===== config.mk =====
export PLATFORM = ihp-sg13g2
export DESIGN_NAME = fetch_pc_unit
export DESIGN_NICKNAME = d
export VERILOG_FILES = /design/src/rtl/fetch_pc_unit.sv
export SDC_FILE = /design/constraint.sdc
export NUM_CORES = 1
export LEC_CHECK = 0
export BUFFER_PORTS_ARGS = -buffer_cell sg13g2_buf_2
export CAP_MARGIN = 20
export CORE_MARGIN = 20
export CORE_UTILIZATION = 57
export DETAILED_ROUTE_END_ITERATION = 16
export GPL_TIMING_DRIVEN = 0
export PLACE_DENSITY = 0.83
export SLEW_MARGIN = 30
export SYNTH_ARGS = -nofsm -noshare
export SYNTH_HDL_FRONTEND = slang
export SYNTH_SLANG_ARGS = --single-unit
export TNS_END_PERCENT = 10

===== constraint.sdc =====
create_clock -name clk -period 3.6 [get_ports clk]
set_input_delay 0.72 -clock clk [delete_from_list [all_inputs] [get_ports clk]]
set_output_delay 0.72 -clock clk [all_outputs]
set_load 0.03 [all_outputs]

===== src/rtl/fetch_pc_unit.sv =====
// Program counter and instruction-fetch stage: fetches one word per instruction over a
// req/ready handshake, holds it for decode, then steers the PC from the resolved PCsrc.
module fetch_pc_unit #(
  parameter int unsigned            DATA_WIDTH = 32,
  parameter logic [DATA_WIDTH-1:0]  RESET_PC   = '0
) (
  input  logic                  clk,
  input  logic                  rst,
  input  logic                  stall,
  input  logic [1:0]            PCsrc,
  input  logic [DATA_WIDTH-1:0] ImmExt,
  input  logic [DATA_WIDTH-1:0] ALUResult,
  output logic                  imem_req,
  output logic [DATA_WIDTH-1:0] imem_addr,
  input  logic                  imem_ready,
  input  logic [DATA_WIDTH-1:0] imem_rdata,
  output logic [DATA_WIDTH-1:0] Instr,
  output logic [DATA_WIDTH-1:0] PC,
  output logic [DATA_WIDTH-1:0] PCPlus4,
  output logic                  valid_out,
  output logic                  trap
);

  localparam logic [DATA_WIDTH-1:0] Four = DATA_WIDTH'(4);
  localparam logic [DATA_WIDTH-1:0] Nop  = DATA_WIDTH'(32'h0000_0013);

  typedef enum logic [1:0] {StIdle, StFetch, StIssue, StTrap} state_e;

  state_e                state_q;
  logic [DATA_WIDTH-1:0] pc_q, pc4_q, instr_q;
  logic                  valid_q, req_q, trap_q;
  logic [DATA_WIDTH-1:0] target_d;

  // Code 11 is reserved and falls back to sequential flow.
  always_comb begin
    target_d = pc_q + Four;
    unique case (PCsrc)
      2'b01:   target_d = pc_q + ImmExt;
      2'b10:   target_d = ALUResult & ~DATA_WIDTH'(1);
      default: target_d = pc_q + Four;
    endcase
  end

  always_ff @(posedge clk) begin
    if (rst) begin
      state_q <= StIdle;
      pc_q    <= RESET_PC;
      pc4_q   <= RESET_PC + Four;
      instr_q <= Nop;
      valid_q <= 1'b0;
      req_q   <= 1'b0;
      trap_q  <= 1'b0;
    end else begin
      unique case (state_q)
        StIdle: begin
          req_q   <= 1'b1;
          state_q <= StFetch;
        end
        StFetch: begin
          if (imem_ready) begin
            instr_q <= imem_rdata;
            valid_q <= 1'b1;
            req_q   <= 1'b0;
            state_q <= StIssue;
          end
        end
        StIssue: begin
          if (!stall) begin
            valid_q <= 1'b0;
            if (target_d[1:0] == 2'b00) begin
              pc_q    <= target_d;
              pc4_q   <= target_d + Four;
              req_q   <= 1'b1;
              state_q <= StFetch;
            end else begin
              trap_q  <= 1'b1;
              state_q <= StTrap;
            end
          end
        end
        StTrap: begin
          req_q   <= 1'b0;
          valid_q <= 1'b0;
        end
        default: state_q <= StIdle;
      endcase
    end
  end

  assign imem_req  = req_q;
  assign imem_addr = pc_q;
  assign Instr     = instr_q;
  assign PC        = pc_q;
  assign PCPlus4   = pc4_q;
  assign valid_out = valid_q;
  assign trap      = trap_q;

endmodule


==> key figures <==
Outcome
  – Result of the run: finished with violations
  – Violated checks: max-fanout violations

Route
  – Residual DRC count: 0
  – Top Layer Used: Metal5
  – First-pass iteration count of the detailed router: 5
  – Detail-routed via count per cell: 6.18
  – Length of routed Metal4 wiring: 3.83 mm
  – Metal2 routed wirelength after detailed routing: about 22 mm
  – Number of nets with antenna violations after detailed routing: 0
  – Total vias in the final route: approximately 11000
  – Drt total wl: 47.8 mm
  – Metal3 Routed Length: about 21 mm
  – DRT iter0 DRCs: just over 800
  – Mean routed wirelength per cell: 27.9 um

Critical path
  – Slowest-stage cell, CP: buf_1
  – Most frequent cell on the critical path: buf_1
  – CP arrival: 3.61 ns
  – Number of buffer and inverter stages on the critical path: 11
  – Cell breakdown of the critical path: buf_4, buf_1, nor2b_2, buf_8, buf_1, buf_1, buf_1, buf_1, a221oi_1, a21o_1, or2_1, buf_1, nor2_1, buf_1, buf_1, buf_1, nand2_1, a21oi_1, nor3_2
  – Cell type group with the largest total delay on the critical path: buffers and inverters
  – Critical Path Source Type: input port
  – Maximum fanout along the worst path: 8
  – Worst flop-to-flop path startpoint: PC[3]$_SDFFE_PP0P_
  – Type of destination of the critical path: register
  – WS Path Type: in2reg
  – Depth of the worst register-to-register path: 17
  – Critical register-to-register path endpoint: PCPlus4[30]$_SDFFE_PP0P_
  – Delay contributed by the slowest stage of the critical path: 0.27 ns
  – Flop-to-flop setup slack: roughly 0.42 ns
  – Data required time of the critical path: ~3.8 ns

Placement
  – Quantity of I/O buffers inserted on ports: between 200 and 250
  – Worst slack after detailed placement: -0.295 ns
  – Detailed Place HPWL: between 30 and 40 mm
  – Global placer's final weighted congestion: between 0.6 and 0.7

CTS
  – Total clock buffers created by CTS: 17
  – TritonCTS clock tree: done
  – Clk pin slew, worst setup/hold paths: around 0.03 ns
  – Clock latency on the worst-skew pair: about 0.3 ns
  – Number of buffers inserted by post-CTS setup repair: 0
  – CTS root buf: buf_8
  – Number of buffers on the longest clock path: 2
  – H-Tree Level Count: 4
  – Number of clock sinks: 99

Synth
  – Ranking of synthesized cells by area: dfrbpq_1 (30%), nand2_1 (7.0%), nor2_1 (6.9%)
  – Yosys cell types: 37
  – Synth warn: 1
  – Share of the yosys chip area belonging to registers: between 20% and 30%
  – Yosys reg bits: between 90 and 100
  – Top cell type's share of synthesized area: 29.5%
  – Most used flip-flop cell after synthesis: dfrbpq_1
  – Summed instance area of the synthesized netlist: 16400 um2
  – Post-Syn Area per Cell: roughly 13 um2
  – Number of instances in the synthesized netlist: between 1000 and 1500
  – Cell taking the most area after synthesis: dfrbpq_1

Floorplan
  – Core region area: 28200 um2
  – Area enclosed by the die boundary: 44000 um2
  – Die width: 210 um
  – Top-Level Pins: approximately 230
  – Tapcell Cnt: 0
  – Effective utilization at floorplan: around three fifths
  – Chip height: about 210 um
  – Num rows: 44

Timing
  – Tmin final: around 3.4 ns
  – Setup TNS Final: 0 ns
  – Pins over their slew limit: 0
  – Peak clock frequency supported by timing: just under 0.3 GHz
  – Maximum clock skew at final layout: between 0.009 and 0.01 ns
  – Slew at the pin with the worst max-slew slack: 0.545 ns
  – Number of hold violations in the final report: 0
  – Worst hold margin: 0.286 ns
  – Worst slew margin relative to its limit: approximately four fifths
  – Final clock period utilization by the worst path: between 90% and 100%
  – Setup-violating endpoint count in the final report: 0
  – Number of max-fanout violations in the final report: 1
  – Setup repair after global routing missed its margin: false
  – Worst setup margin: around 0.17 ns

GRT
  – Maximum number of pins on one net before global-route repair: 17
  – Total routing usage reported by global routing: between 10% and 20%
  – First-pass GRT wire length: just over 70 mm
  – Global route overflow: 0
  – Initial antenna violation count: 0
  – Vias in the first global route: 9934

Pwr
  – Ratio of total power to cell area: roughly 150 nW/um2
  – Leakage power: ~600 nW
  – Max rail drop VDD: roughly 3.1 mV

Run
  – Max-cap check violation count: 0

Cells and area
  – Fillcell total: around 1400
  – Area Overhead vs Synth: 24.0%
  – Commonest cells after routing, fill and taps aside: buf_2 (240), buf_1 (173), nand2_1 (159)
  – Final Core Density: 72.3%
  – Total inserted antenna cells: 0
  – Fraction of layout cells with a size suffix above 1: between 10% and 20%
  – Most common library cell in the layout ignoring fill and taps: buf_2
  – Nets: 1802

Min path
  – Cells on Worst Hold Path: 2
  – Worst min path class: reg2reg
  – Endpoint of the worst hold path: trap$_SDFFE_PP0P_
  – Hold wc startpoint: trap$_SDFFE_PP0P_
layer usage:
metal,up-vias,global-route usage (%)
Metal5,-,0
Metal3,522,22.3
Metal4,4,1.11
Metal1,5225,-
Metal2,4831,34.4
worst register-to-register path, stage by stage (launching register included):
cell	delay, ns
dfrbpq_1	0.22
buf_4	0.12
buf_1	0.16
nand4_1	0.27
nor3_2	0.16
buf_8	0.11
buf_1	0.16
nand2_1	0.10
xor2_1	0.11
a221oi_1	0.14
nand3_1	0.24
nor4_2	0.24
nand4_1	0.32
nor4_2	0.22
nor2b_2	0.17
buf_8	0.09
a21oi_1	0.09
nor3_2	0.11
worst max path at each step:
stage          startpoint                  endpoint  slack [ns]  cells past startpoint
4_1_cts          PCsrc[0]       PC[25]$_SDFFE_PP0P_        0.05                     22
2_1_floorplan   ImmExt[1]  PCPlus4[31]$_SDFFE_PP0P_        0.71                     17
3_5_place_dp     PCsrc[0]       PC[24]$_SDFFE_PP0P_       -0.30                     22
6_report         PCsrc[0]  PCPlus4[30]$_SDFFE_PP0P_        0.17                     19
3_3_place_gp     PCsrc[0]  PCPlus4[31]$_SDFFE_PP0P_        0.26                     18
5_1_grt          PCsrc[0]       PC[22]$_SDFFE_PP0P_        0.03                     22
power breakdown:
group | total [mW] | switching [mW] | internal (mW)
clock network | 1.05 | 0.369 | 0.676
registers | 1.54 | 0.0127 | 1.53
logic | 0.478 | 0.302 | 0.176
total | 3.06 | 0.684 | 2.38
final cells by class:
cell class                 count  area, um2  share of cell area (%)
clock inverter                13       70.8                   0.347
inverter                      29        158                   0.775
multi-input combinational   1012       9860                    48.4
timing repair buffer         278       2410                    11.9
buffer                       164       1550                    7.60
tie                           99        719                    3.53
clock buffer                  17        749                    3.68
sequential                    99       4850                    23.8
metrics by stage:
step / instances / power, mW / cell area (um2)
after floorplan: 1403 / 1.85 / 17100
after global placement: 1616 / 1.99 / 19100
after detailed placement: 1681 / 2.02 / 19500
after CTS: 1711 / 3.06 / 20400
after global routing: 1711 / 3.16 / 20400
final: 1711 / 3.06 / 20400
Yosys cell counts, types with 17 or more instances:
| cell | number |
|---|---|
| a21o_1 | 23 |
| a21oi_1 | 114 |
| a221oi_1 | 27 |
| a22oi_1 | 28 |
| and2_1 | 36 |
| and3_1 | 20 |
| buf_1 | 114 |
| buf_2 | 21 |
| buf_4 | 17 |
| dfrbpq_1 | 99 |
| inv_1 | 29 |
| nand2_1 | 159 |
| nand2b_1 | 20 |
| nand3_1 | 56 |
| nand4_1 | 24 |
| nor2_1 | 157 |
| nor3_1 | 60 |
| nor4_1 | 20 |
| o21ai_1 | 75 |
| or2_1 | 28 |
| or3_1 | 17 |
| xnor2_1 | 47 |
| xor2_1 | 27 |
registers in the layout (all words and copies together) (netlist names):
signal     flops
state_q        2
imem_req       1
trap           1
valid_out      1
PC            32
Instr         32
PCPlus4       30
cells by family after synthesis:
group / Yosys count / synth area share (%)
simple gates: 655 / 35.4
compound gates: 272 / 16.9
buf+inv: 193 / 10.4
flops: 99 / 29.5
xor+xnor: 74 / 6.54
mux: 11 / 1.22
other cells: 1 / 0.0442
what timing repair did:
item,in CTS,in global routing
gates resized for setup,1,5
hold buffers,0,0
endpoints found under the setup margin,1,44
No activity file was read; power rests on OpenSTA's default activity.
